===== src/rtl/popacc_pkg.sv =====
// popacc_pkg: shared FSM states, clamp ceiling and sum-width helper for the popcount window accumulator.
package popacc_pkg;
  typedef enum logic {ACCUM, HOLD} state_t;
  localparam logic [3:0] POP_MAX = 4'd8;
  function automatic int acc_width(input int window);
    return $clog2(window * 8 + 1);
  endfunction
endpackage


===== src/rtl/popcount_window_acc_if.sv =====
// popcount_window_acc_if: sample-in and result-out valid/ready bundle.
interface popcount_window_acc_if #(parameter int ACC_W = 7);
  logic in_valid;
  logic [3:0] in_count;
  logic in_ready;
  logic out_valid;
  logic out_ready;
  logic [ACC_W-1:0] out_sum;
  logic [3:0] out_max;
  logic out_err;
  modport master (
    output in_valid, in_count, out_ready,
    input in_ready, out_valid, out_sum, out_max, out_err
  );
  modport slave (
    input in_valid, in_count, out_ready,
    output in_ready, out_valid, out_sum, out_max, out_err
  );
endinterface


===== src/rtl/popacc_clamp.sv =====
// popacc_clamp: clamps a 4-bit popcount to POP_MAX and flags over-range input.
module popacc_clamp
  import popacc_pkg::*;
(
  input logic [3:0] s,
  output logic [3:0] c,
  output logic over
);
  assign over = s > POP_MAX;
  assign c = over ? POP_MAX : s;
endmodule


===== src/rtl/popcount_window_acc.sv =====
// popcount_window_acc: sums WINDOW clamped popcount samples and holds the result on a valid/ready port.
// Define POPACC_MAX_EN to build the running maximum; otherwise out_max reads 4'h0.
module popcount_window_acc
  import popacc_pkg::*;
#(
  parameter int WINDOW = 8,
  parameter int ACC_W = acc_width(WINDOW)
) (
  input logic clk,
  input logic rst_n,
  input logic clear,
  popcount_window_acc_if.slave bus
);
  localparam int IDX_W = $clog2(WINDOW);
  state_t state, state_n;
  logic ready_q;
  logic [IDX_W-1:0] idx;
  logic [ACC_W-1:0] acc, acc_n, sum_q;
  logic err, err_q, over, take, last;
  logic [3:0] c;
  popacc_clamp u_clamp (.s(bus.in_count), .c(c), .over(over));
  assign take = bus.in_valid && ready_q;
  assign last = take && idx == IDX_W'(WINDOW - 1);
  assign acc_n = acc + ACC_W'(c);
  always_comb begin
    state_n = state;
    state_n = clear ? ACCUM : (state == ACCUM) ? (last ? HOLD : ACCUM) : (bus.out_ready ? ACCUM : HOLD);
  end
  // ready is registered from the next state so it stays low through reset and has no path from out_ready
  always_ff @(posedge clk or negedge rst_n)
    if (!rst_n) begin
      state <= ACCUM;
      ready_q <= 1'b0;
      idx <= '0;
      acc <= '0;
      err <= 1'b0;
      sum_q <= '0;
      err_q <= 1'b0;
    end else begin
      state <= state_n;
      ready_q <= state_n == ACCUM;
      if (clear || last) begin
        idx <= '0;
        acc <= '0;
        err <= 1'b0;
      end else if (take) begin
        idx <= idx + IDX_W'(1);
        acc <= acc_n;
        err <= err | over;
      end
      if (clear) begin
        sum_q <= '0;
        err_q <= 1'b0;
      end else if (last) begin
        sum_q <= acc_n;
        err_q <= err | over;
      end
    end
`ifdef POPACC_MAX_EN
  logic [3:0] maxr, max_q, max_n;
  assign max_n = c > maxr ? c : maxr;
  always_ff @(posedge clk or negedge rst_n)
    if (!rst_n) begin
      maxr <= '0;
      max_q <= '0;
    end else begin
      if (clear || last) maxr <= '0;
      else if (take) maxr <= max_n;
      if (clear) max_q <= '0;
      else if (last) max_q <= max_n;
    end
  assign bus.out_max = max_q;
`else
  assign bus.out_max = 4'h0;
`endif
  assign bus.in_ready = ready_q;
  assign bus.out_valid = state == HOLD;
  assign bus.out_sum = sum_q;
  assign bus.out_err = err_q;
endmodule


===== src/flat_wrapper.sv =====
// flat-port wrapper written by rule: the top's interface ports become plain ports
module popcount_window_acc_flat import popacc_pkg::*;
#(
  parameter int WINDOW = 8,
  parameter int ACC_W = acc_width(WINDOW)
)
  (clk, rst_n, clear, bus_in_valid, bus_in_count, bus_out_ready, bus_in_ready, bus_out_valid, bus_out_sum, bus_out_max, bus_out_err);
  popcount_window_acc_if #(.ACC_W(ACC_W)) bus_i ();
  input logic clk;
  input logic rst_n;
  input logic clear;
  input wire logic [$bits(bus_i.in_valid)-1:0] bus_in_valid;
  input wire logic [$bits(bus_i.in_count)-1:0] bus_in_count;
  input wire logic [$bits(bus_i.out_ready)-1:0] bus_out_ready;
  output wire logic [$bits(bus_i.in_ready)-1:0] bus_in_ready;
  output wire logic [$bits(bus_i.out_valid)-1:0] bus_out_valid;
  output wire logic [$bits(bus_i.out_sum)-1:0] bus_out_sum;
  output wire logic [$bits(bus_i.out_max)-1:0] bus_out_max;
  output wire logic [$bits(bus_i.out_err)-1:0] bus_out_err;
  assign bus_i.in_valid = bus_in_valid;
  assign bus_i.in_count = bus_in_count;
  assign bus_i.out_ready = bus_out_ready;
  assign bus_in_ready = bus_i.in_ready;
  assign bus_out_valid = bus_i.out_valid;
  assign bus_out_sum = bus_i.out_sum;
  assign bus_out_max = bus_i.out_max;
  assign bus_out_err = bus_i.out_err;
  popcount_window_acc #(.WINDOW(WINDOW), .ACC_W(ACC_W)) u_core (.clk(clk), .rst_n(rst_n), .clear(clear), .bus(bus_i));
endmodule

===== config.mk =====
export PLATFORM = ihp-sg13g2
export DESIGN_NAME = popcount_window_acc_flat
export DESIGN_NICKNAME = d
export VERILOG_FILES = /design/src/rtl/popacc_pkg.sv /design/src/rtl/popcount_window_acc_if.sv /design/src/rtl/popacc_clamp.sv /design/src/rtl/popcount_window_acc.sv /design/src/flat_wrapper.sv
export SDC_FILE = /design/constraint.sdc
export NUM_CORES = 1
export LEC_CHECK = 0
export ABC_CLOCK_PERIOD_IN_PS = 1150
export BUFFER_PORTS_ARGS = -buffer_cell sg13g2_buf_2
export CAP_MARGIN = 10
export CORE_MARGIN = 24
export CORE_UTILIZATION = 40
export CTS_CLUSTER_DIAMETER = 120
export DETAILED_ROUTE_END_ITERATION = 8
export GPL_ROUTABILITY_DRIVEN = 0
export GPL_TIMING_DRIVEN = 0
export SLEW_MARGIN = 20
export SYNTH_ARGS = -nofsm -noshare
export SYNTH_HDL_FRONTEND = slang
export SYNTH_SLANG_ARGS = --single-unit

===== constraint.sdc =====
create_clock -name clk -period 1.15 [get_ports clk]
set_input_delay 0.115 -clock clk [delete_from_list [all_inputs] [get_ports clk]]
set_output_delay 0.115 -clock clk [all_outputs]
set_load 0.01 [all_outputs]

# Word-level counts from Yosys, hierarchy flattened

Cells that the tools add are included.

Register bits after elaboration: 21
Latch bits: 0
Bits in writable memories: 0
ROM bits: 0
Input bits: 9
Output and inout bits: 14
Logic and storage cells: 33
Memories: 0

$add $sub $neg: 2
$mul: 0
Div/mod/pow operators: 0
Magnitude comparators: 1
Equality and inequality tests: 1
Shift-type cells: 0
Multiplexer cells: 15
Bitwise logic cells: 2
Reductions and logical operators: 5

Operators by type and width:

| cell                                                          | count |
|---|---|
| 7-bit 2-to-1 mux                                              | 4 |
| 1-bit 2-to-1 mux                                              | 8 |
| 7-bit by 4-bit adder with 7-bit output                        | 1 |
| 3-bit 2-to-1 mux                                              | 2 |
| 4-bit > comparator, second input constant                     | 1 |
| 4-bit 2-to-1 mux                                              | 1 |
| 2-bit nonzero test                                            | 2 |
| 3-bit by 1-bit adder with 3-bit output, second input constant | 1 |
| 3-bit == test, second input constant                          | 1 |
| 1-bit logical AND                                             | 2 |
| 1-bit logical OR                                              | 1 |
| 1-bit NOT                                                     | 1 |
| 1-bit OR                                                      | 1 |

# Longest topological paths before layout

Gate-level depths: netlist (run 1).

Depth in word-level cells: 6
Gate-level depth with buffers: 7
Depth with buffers taken out: 5

# Hierarchy

A second synthesis (run 1) with hierarchy kept.

Cells, all modules: 137
Area, all modules: 2,133.7 sq um

Modules (own cells, without submodules):

| module              | instances | cells each | area an instance (sq um) | seq. area each (sq um) |
|---|---|---|---|---|
| popcount_window_acc | 1         | 131        | 2,073.8                  | 1,028.8 |
| popacc_clamp        | 1         | 6          | 59.9                     | 0.0 |

# Worst setup path before layout (run 1)

Ideal clock, no wire load.

Path type: register to register
Start: register u_core.acc[0]
End: register u_core.sum_q[5] (netlist: u_core.bus.out_sum[5])
Library setup time: 122 ps
Arrival: 919 ps
Data required time: 1,028 ps
Slack: 109 ps
Cell stages (with the launch flop): 6
Path buffers: 0
Period minus slack after synthesis: 1,041 ps
Cell sequence: dfrbpq_1 > nand3_1 > a221oi_1 > o21ai_1 > mux2_1 > o21ai_1

Cells in the longest elaborated chain, start to end: 3

RTL lines:

| item                                   | line                      | source |
|---|---|---|
| start: declaration                     | popcount_window_acc.sv:18 | `logic [ACC_W-1:0] acc, acc_n, sum_q;` |
| start signal: assignment               | popcount_window_acc.sv:48 | `acc <= acc_n;` |
| 7-bit by 4-bit adder with 7-bit output | popcount_window_acc.sv:24 | `assign acc_n = acc + ACC_W'(c);` |
| 7-bit 2-to-1 mux                       | popcount_window_acc.sv:54 | `end else if (last) begin` |
| 7-bit 2-to-1 mux                       | popcount_window_acc.sv:51 | `if (clear) begin` |
| end signal: assignment                 | popcount_window_acc.sv:55 | `sum_q <= acc_n;` |
| end: declaration                       | popcount_window_acc.sv:18 |  |

Every way passes these cells. The select of a mux whose other input is x is not followed.
A chain may end at the register's enable or synchronous reset.

# Worst setup path after layout (run 1)

Start: register u_core.acc[1]
End: register u_core.sum_q[3] (netlist: u_core.bus.out_sum[3])

The elaborated chain is that of the path after synthesis.

==> results of run 1 <==
-- cell usage in the layout (no fill, tap or decap), types with 6 or more instances in the layout --
| cell type | synthesis | final |
|---|---|---|
| buf_2 | 2 | 19 |
| buf_1 | 7 | 24 |
| a21oi_1 | 12 | 10 |
| nor2_1 | 10 | 9 |
| inv_1 | 8 | 11 |
| buf_4 | 0 | 6 |
| o21ai_1 | 15 | 15 |
| nand2_1 | 14 | 14 |
| dfrbpq_1 | 21 | 19 |
| nand3_1 | 11 | 11 |
| nor3_1 | 10 | 10 |
-- path summary, 6_finish.rpt --
check | end | from | slack, ps
max | u_core.bus.out_sum[3] | u_core.acc[1] | 70
min | u_core.bus.out_valid | bus_out_ready | 140
max reg2reg | u_core.bus.out_sum[3] | u_core.acc[1] | 70
min reg2reg | u_core.bus.out_sum[1] | u_core.bus.out_sum[1] | 310
max in group asynchronous | u_core.bus.in_ready | rst_n | 550
min in group asynchronous | u_core.idx[0] | rst_n | 290
-- power by group through the flow --
stage / sequential, mW / clock, mW / combinational (mW)
floorplan: 1.03 / 0 / 0.0705
global placement: 1.03 / 0 / 0.103
detailed placement: 1.03 / 0 / 0.113
CTS: 1.02 / 0.341 / 0.117
global route: 1.02 / 0.373 / 0.137
finish: 1.02 / 0.339 / 0.122
-- layout make-up --
type | instances | share of cell area (%)
repair buffers | 39 | 13.8
flip-flops and latches | 21 | 38.3
clock buffers | 5 | 2.69
plain buffers | 10 | 3.97
clock inverters | 3 | 0.606
inverters | 9 | 1.88
tie cells | 4 | 1.08
multi-input cells | 102 | 37.7
-- flip-flops by register name, summed over array words and instances, names as in the netlist --
name                  flops
u_core.bus.out_err        1
u_core.acc                7
u_core.bus.in_ready       1
u_core.idx                3
u_core.err                1
u_core.bus.out_sum        7
u_core.bus.out_valid      1
-- repair_timing --
action / CTS / global route
setup endpoints to repair: 18 / 13
gates resized for setup: 10 / 7
setup buffers: 5 / 7
hold buffers: 0 / 0
pin swaps: 4 / 8
-- worst max-delay path, delay by kind of cell (launching register included) --
| family | cells | cell delay [ps] |
|---|---|---|
| flip-flops | 1 | 210 |
| AND/OR/NAND/NOR | 3 | 370 |
| buffers and inverters | 1 | 100 |
| AO/OA/AOI/OAI | 2 | 290 |
-- layer usage --
metal | routed length [um] | GRT usage (%)
Metal5 | 0 | 0
Metal4 | 143 | 0
Metal3 | 1880 | 6.52
Metal2 | 2550 | 11.8
-- through the flow --
stage                     setup TNS [ps]  setup slack (ps)  instances  instance area [um^2]  utilization (%)
after floorplan                        0               109        147                  2220                -
after global placement              -330              -105        164                  2380             47.3
after detailed placement           -4180              -399        175                  2460             48.9
after CTS                              0              4.94        187                  2630             52.2
after global routing               -99.2             -32.6        193                  2700             53.6
final                                  0              67.8        193                  2700             53.6
-- cell families (layout without fill, tap and decap cells) --
family / Yosys count / after routing / synth area share, %
other: 1 / 4 / 0.329
flip-flops: 21 / 21 / 46.7
AO/OA/AOI/OAI: 29 / 29 / 12.4
XOR/XNOR: 8 / 8 / 5.27
AND/OR/NAND/NOR: 62 / 62 / 25.2
buffers and inverters: 20 / 66 / 7.58
multiplexers: 3 / 3 / 2.47
==> flow_summary.ini, run 1 <==
[critical_path]
end_kind = register
worstPathCellList = nand3_1, buf_1, a221oi_1, or3_1, nand3_1, a21oi_2
r2r_cells = 6
path_max_fanout = 4
crit_top_cell = nand3_1
crit_arrival_ps = 1150
max_stage_delay_ps = 210
worstPathRequired_ps = 1210
path_class = register to register
startpoint_type = register
crit_path_top_delay_cell = dfrbpq_2

[synthesis]
yosys_warnings = 1
ys_types = 26
yosys-top-cells-area = dfrbpq_1 47%, o21ai_1 6.2%, a21oi_1 4.9%, nand2_1 4.6%, nand3_1 4.5%
syn-cell-area_mm2 = 0.00220
avgSynthCellArea_um2 = 15.3
synthCells = 144
netlist.area_leader.share_pct = 46.7
post-synth-top-count-cell = dfrbpq_1
synth-seq-area-share_pct = 46.7
synth-main-ff-cell = dfrbpq_1
synth_commonest_cells = 21 x dfrbpq_1, 15 x o21ai_1, 14 x nand2_1
yosysTopAreaCell = dfrbpq_1
synth-seq-cells = 21

[finish]
ff_latch_area_mm2 = 0.00103
fillCellCount = 292
synthToLayoutAreaGrowth_pct = 22.4
multi_input_area_mm2 = 0.00102
nNetsFinal = 201
insertedDiodeCount = 0
drive_gt1_share_pct = 19.7

[clocking]
worstSkewPairLatency_ps = 190
clk_path_buf_depth = 2
cts_tree = built
numCtsBuffers = 5
root_buffer = buf_4
htreeDepth = 2
clkSinkCount = 21
clkTransAtPathRegs_ps = 40

[pwr]
swShare_pct = 17.5
p_leak_nw = 160
p_per_area_mw_per_mm2 = 550
internal-power_mw = 1.22
p_sw_uw = 259
power_mw = 1.48
peakVddDrop_v = 0.00754
pwr-share-seq_pct = 68.9
p_comb_share_pct = 8.2
clkPwrFrac_pct = 22.9

[routing]
ant_nets = 0
via_per_inst = 5.97
firstDrtPassIters = 4
drc = 0
drtIter0Drc = 95
routed_wl_mm = 4.57
vias = 1152
wl_per_cell_um = 23.7

[run_status]
status = complete, no violations

[floorplan]
rows = 18
dieArea_mm2 = 0.0149
fp.dieH_um = 122
coreArea_mm2 = 0.00503
num_io_pins = 23
die_x_um = 122
initial_utilization_pct = 43.8
tapCellCount = 0

[hold_path]
hold_class = input pin to register
min_path_cells = 3

[global_routing]
grt_pass1_vias = 1140
antenna_found_initial = 0
grt_start_max_net_pins = 9
grt-ovfl-total = 0
grtUsageTotal_pct = 4.43
grt_pass1_wl_mm = 7.13

[timing]
slew_violations = 0
hold_violations = 0
drv_fanout = 0
tightestPinTransition_ps = 237
holdWs_ps = 139
rsz0062_at_grt = true
period_share_pct = 94.1
setup_violations = 0
maxSlewHeadroom_pct = 90.5
fin_skew_ps = 5.64
fin_crit_ps = 1080
timing.fmax_ghz = 0.924

[place]
dp_hpwl_mm = 3.49
port_buffers = 17

[run]
max_cap_viol_count = 0
Power figures use the tool's default switching activity.
==> run 2: changes to the inputs <==
PLACE_DENSITY = 0.67   (was unset)
SLEW_MARGIN = unset   (was 20)
==> run 2 against run 1 <==
Largest cell class unchanged. Critical path type unchanged. Hold slack lost 4.5 ps. Combinational power is essentially flat. Total power is essentially flat. Highest routed layer unchanged. Critical path depth is the same. Wire length shrank 4.1%.
==> flow_summary.ini, run 2 (synthesized netlist as in run 1, its figures left out) <==
[place]
port_buffers = 17
placed_area_mm2 = 0.00247
dp_hpwl_mm = 3.33
dp_slack_ps = -385

[critical_path]
path_max_fanout = 4
startpoint_type = register
worstPathCellList = nand3_1, buf_1, a21oi_1, xnor2_1, nor3_1, mux2_1
max_stage_delay_ps = 210
crit_path_top_delay_cell = dfrbpq_1
crit_arrival_ps = 1160
crit_buf_inv = 1
worstPathRequired_ps = 1220
end_kind = register
cp_top_family = simple AND/OR/NAND/NOR gates
path_class = register to register

[pwr]
p_leak_nw = 160
peakVddDrop_v = 0.00545
p_per_area_mw_per_mm2 = 560

[finish]
synthToLayoutAreaGrowth_pct = 20.3
nNetsFinal = 198
design_area_mm2 = 0.00265
drive_gt1_share_pct = 17.9
insertedDiodeCount = 0
final_common_cell = buf_1
final_core_util_pct = 52.7
fillCellCount = 304
most-common-layout-cells = 21 x buf_1, 20 x dfrbpq_1, 19 x buf_2, 15 x o21ai_1, 14 x nand2_1

[run]
max_cap_viol_count = 0

[routing]
wl_per_cell_um = 23.1
drtIter0Drc = 88
routed_wl_mm = 4.39
vias = 1151
via_per_inst = 6.06
firstDrtPassIters = 4
ant_nets = 0
drc = 0

[clocking]
clk_path_buf_depth = 2
htreeDepth = 2
numCtsBuffers = 5
clkSinkCount = 21
root_buffer = buf_4
clkTransAtPathRegs_ps = 50
worstSkewPairLatency_ps = 190
cts_tree = built

[floorplan]
coreArea_mm2 = 0.00503
rows = 18
dieArea_mm2 = 0.0149
fp.dieH_um = 122
num_io_pins = 23
initial_utilization_pct = 43.8
die_x_um = 122
tapCellCount = 0

[timing]
fin_skew_ps = 4.83
drv_fanout = 0
period_share_pct = 94.5
hold_violations = 0
fin_tns_setup_ps = 0
slew_violations = 0
setup_violations = 0
timing.fmax_ghz = 0.920
maxSlewHeadroom_pct = 90.9
tightestPinTransition_ps = 228
setup_slack_ps = 63.4
fin_crit_ps = 1090
holdWs_ps = 134

[global_routing]
grt_pass1_vias = 1176
antenna_found_initial = 0
grtUsageTotal_pct = 4.22
grt_start_max_net_pins = 9
grt-ovfl-total = 0
grt_pass1_wl_mm = 6.98

[hold_path]
hold_class = input pin to register

[run_status]
status = complete, no violations
-- run 2: report_power, final --
group          switching [mW]  internal (mW)
Clock                   0.175          0.168
Sequential             0.0144           1.01
Combinational          0.0717         0.0480
-- run 2: area by class of cell --
cell class                 instances  area, um^2  area share (%)
clock buffer                       5        72.6            2.74
inverter                           9        50.8            1.92
buffer                            10         107            4.04
multi-input combinational        102        1000            37.8
clock inverter                     3        16.3           0.616
tie                                4        29.0            1.10
timing repair buffer              36         341            12.9
sequential                        21        1030            38.9
-- run 2: per-stage QoR --
stage	std cells	power (mW)
finish	190	1.48
global route	190	1.53
CTS	188	1.48
detailed placement	176	1.14
global placement	164	1.13
floorplan	147	1.10
-- run 2: worst min-delay path, delay by kind of cell --
family / cells / cell delay, ps
mux: 1 / 80
simple gates: 1 / 40
buf+inv: 1 / 50
-- run 2: repair_timing --
| item | CTS | global route |
|---|---|---|
| endpoints found under the setup margin | 18 | 10 |
| hold buffers | 0 | 0 |
| gates resized for setup | 9 | 3 |
| setup buffers | 6 | 3 |
| pin swaps | 4 | 3 |
-- run 2: final timing paths --
kind,from,to,slack (ps),cells after the start
setup reg to reg,u_core.acc[1],u_core.acc[2],60,6
hold / removal,bus_out_ready,u_core.bus.out_valid,130,3
setup / recovery,u_core.acc[1],u_core.acc[2],60,6
max in group asynchronous,rst_n,u_core.err,640,3
hold reg to reg,u_core.bus.out_sum[1],u_core.bus.out_sum[1],310,2
min in group asynchronous,rst_n,u_core.bus.out_sum[5],210,2
-- run 2: metal layers --
layer   track usage (%)  routed length [um]  vias to the layer above
Metal2             10.3                2310                      519
Metal5                0                   0                        -
Metal3             6.94                1970                       33
Metal1                -                   -                      599
Metal4           0.0322                 111                        0
==> run 3: changes to the inputs <==
SETUP_SLACK_MARGIN = 0.4   (was unset)
SLEW_MARGIN = 20   (was unset)
==> run 3 against run 2 <==
Design area increased by 17%. Via count increased by 8.8%. Sequential cell count unchanged. Final cell count increased by 8.9%. Worst setup slack got worse by 40 ps. Maximum frequency decreased by 3.5%. Die area unchanged. Total power increased by 2.7%. Critical endpoint unchanged. Critical path type unchanged. Sequential share of layout area decreased by 5.5 points. Wire length increased by 16%. Clock power about the same.
==> flow_summary.ini, run 3 (synthesized netlist as in run 1, its figures left out) <==
[routing]
routed_wl_mm = 5.07
drc = 0
via_per_inst = 6.05
vias = 1252
wl_per_cell_um = 24.5
drtIter0Drc = 121
firstDrtPassIters = 4
ant_nets = 0

[timing]
fin_skew_ps = 3.52
fin_crit_ps = 1130
hold_violations = 0
setup_slack_ps = 23.4
tightestPinTransition_ps = 237
rsz0062_at_grt = true
slew_violations = 0
holdWs_ps = 125
drv_fanout = 0
period_share_pct = 98.0
maxSlewHeadroom_pct = 90.6
timing.fmax_ghz = 0.888
setup_violations = 0

[finish]
insertedDiodeCount = 0
synthToLayoutAreaGrowth_pct = 40.6
final_common_cell = buf_1
most-common-layout-cells = 26 x buf_1, 24 x buf_2, 18 x dfrbpq_1, 15 x o21ai_1, 12 x nand2_1
final_cell_count_no_fill = 207
nNetsFinal = 215
drive_gt1_share_pct = 30.0

[floorplan]
coreArea_mm2 = 0.00503
dieArea_mm2 = 0.0149
initial_utilization_pct = 43.8
die_x_um = 122
rows = 18
tapCellCount = 0
num_io_pins = 23
fp.dieH_um = 122

[critical_path]
worstPathRequired_ps = 1230
reg2reg_slack_ps = 20
crit_arrival_ps = 1210
end_kind = register
path_class = register to register
path_max_fanout = 4
startpoint_type = register

[clocking]
root_buffer = buf_4
htreeDepth = 2
cts_tree = built
clkTransAtPathRegs_ps = 50
clkSinkCount = 21
numCtsBuffers = 5
worstSkewPairLatency_ps = 200
clk_path_buf_depth = 2

[pwr]
p_leak_nw = 141
peakVddDrop_v = 0.00554
power_mw = 1.52
p_per_area_mw_per_mm2 = 492

[global_routing]
grt_pass1_wl_mm = 7.98
grt_pass1_vias = 1246
antenna_found_initial = 0
grt-ovfl-total = 0
grtUsageTotal_pct = 4.99
grt_start_max_net_pins = 9

[hold_path]
hold_class = input pin to register

[run_status]
status = complete, no violations

[place]
port_buffers = 17
dp_slack_ps = -405
dpl.cell_count = 175
dp_hpwl_mm = 3.65

[run]
max_cap_viol_count = 0
## run 3: cell count changes in the layout (fill, tap and decap cells not counted), sizes merged
cell  before  now
buf       51   68
## run 3: layout make-up
class,count,area [um^2]
fillers,275,1930
multi-input cells,102,1080
flip-flops and latches,21,1030
repair buffers,52,682
plain buffers,11,131
clock buffers,5,72.6
inverters,9,50.8
tie cells,4,29.0
clock inverters,3,16.3
## run 3: stage by stage
step / TNS, ps / utilization [%] / area (um^2)
after detailed placement: -2870 / 49.6 / 2500
final: 0 / 61.6 / 3100
after floorplan: 0 / - / 2260
after CTS: 0 / 57.3 / 2880
after global routing: -186 / 61.6 / 3100
after global placement: -9.41 / 48.1 / 2420
## run 3: worst paths after layout
kind / startpoint / end / cells past startpoint
setup / recovery: u_core.acc[0] / u_core.acc[2] / 7
hold / removal: bus_out_ready / u_core.bus.out_valid / 3
setup reg to reg: u_core.acc[0] / u_core.acc[2] / 7
hold reg to reg: u_core.bus.out_sum[1] / u_core.bus.out_sum[1] / 2
max in group asynchronous: rst_n / u_core.bus.out_sum[2] / 3
min in group asynchronous: rst_n / u_core.idx[0] / 2
## run 3: timing repair
| item | 4_1_cts | 5_1_grt |
|---|---|---|
| hold buffers | 0 | 0 |
| pin swaps | 16 | 15 |
| gates resized for setup | 25 | 22 |
| setup buffers | 15 | 9 |
| hold endpoints to repair | 0 | 0 |
| endpoints found under the setup margin | 21 | 22 |
## run 3: report_power, final
group,switching [mW],total [mW],internal (mW)
Combinational,0.0849,0.160,0.0750
Clock,0.173,0.341,0.168
Sequential,0.0155,1.02,1.01
## run 3: critical path: stages, from the launching register on
cell      delay [ps]
dfrbpq_2         200
nand3_1          120
buf_2            110
buf_1             70
a21oi_2           70
xnor2_1          130
nor3_2           130
mux2_1           180
## run 3: metal layers
layer | vias to the layer above | part of all wire (%) | GRT usage [%] | routed length [um]
Metal1 | 627 | - | - | -
Metal2 | 591 | 53 | 13.0 | 2680
Metal3 | 34 | 44 | 7.59 | 2230
Metal4 | 0 | 3.1 | 0 | 155
Metal5 | - | 0 | 0 | 0
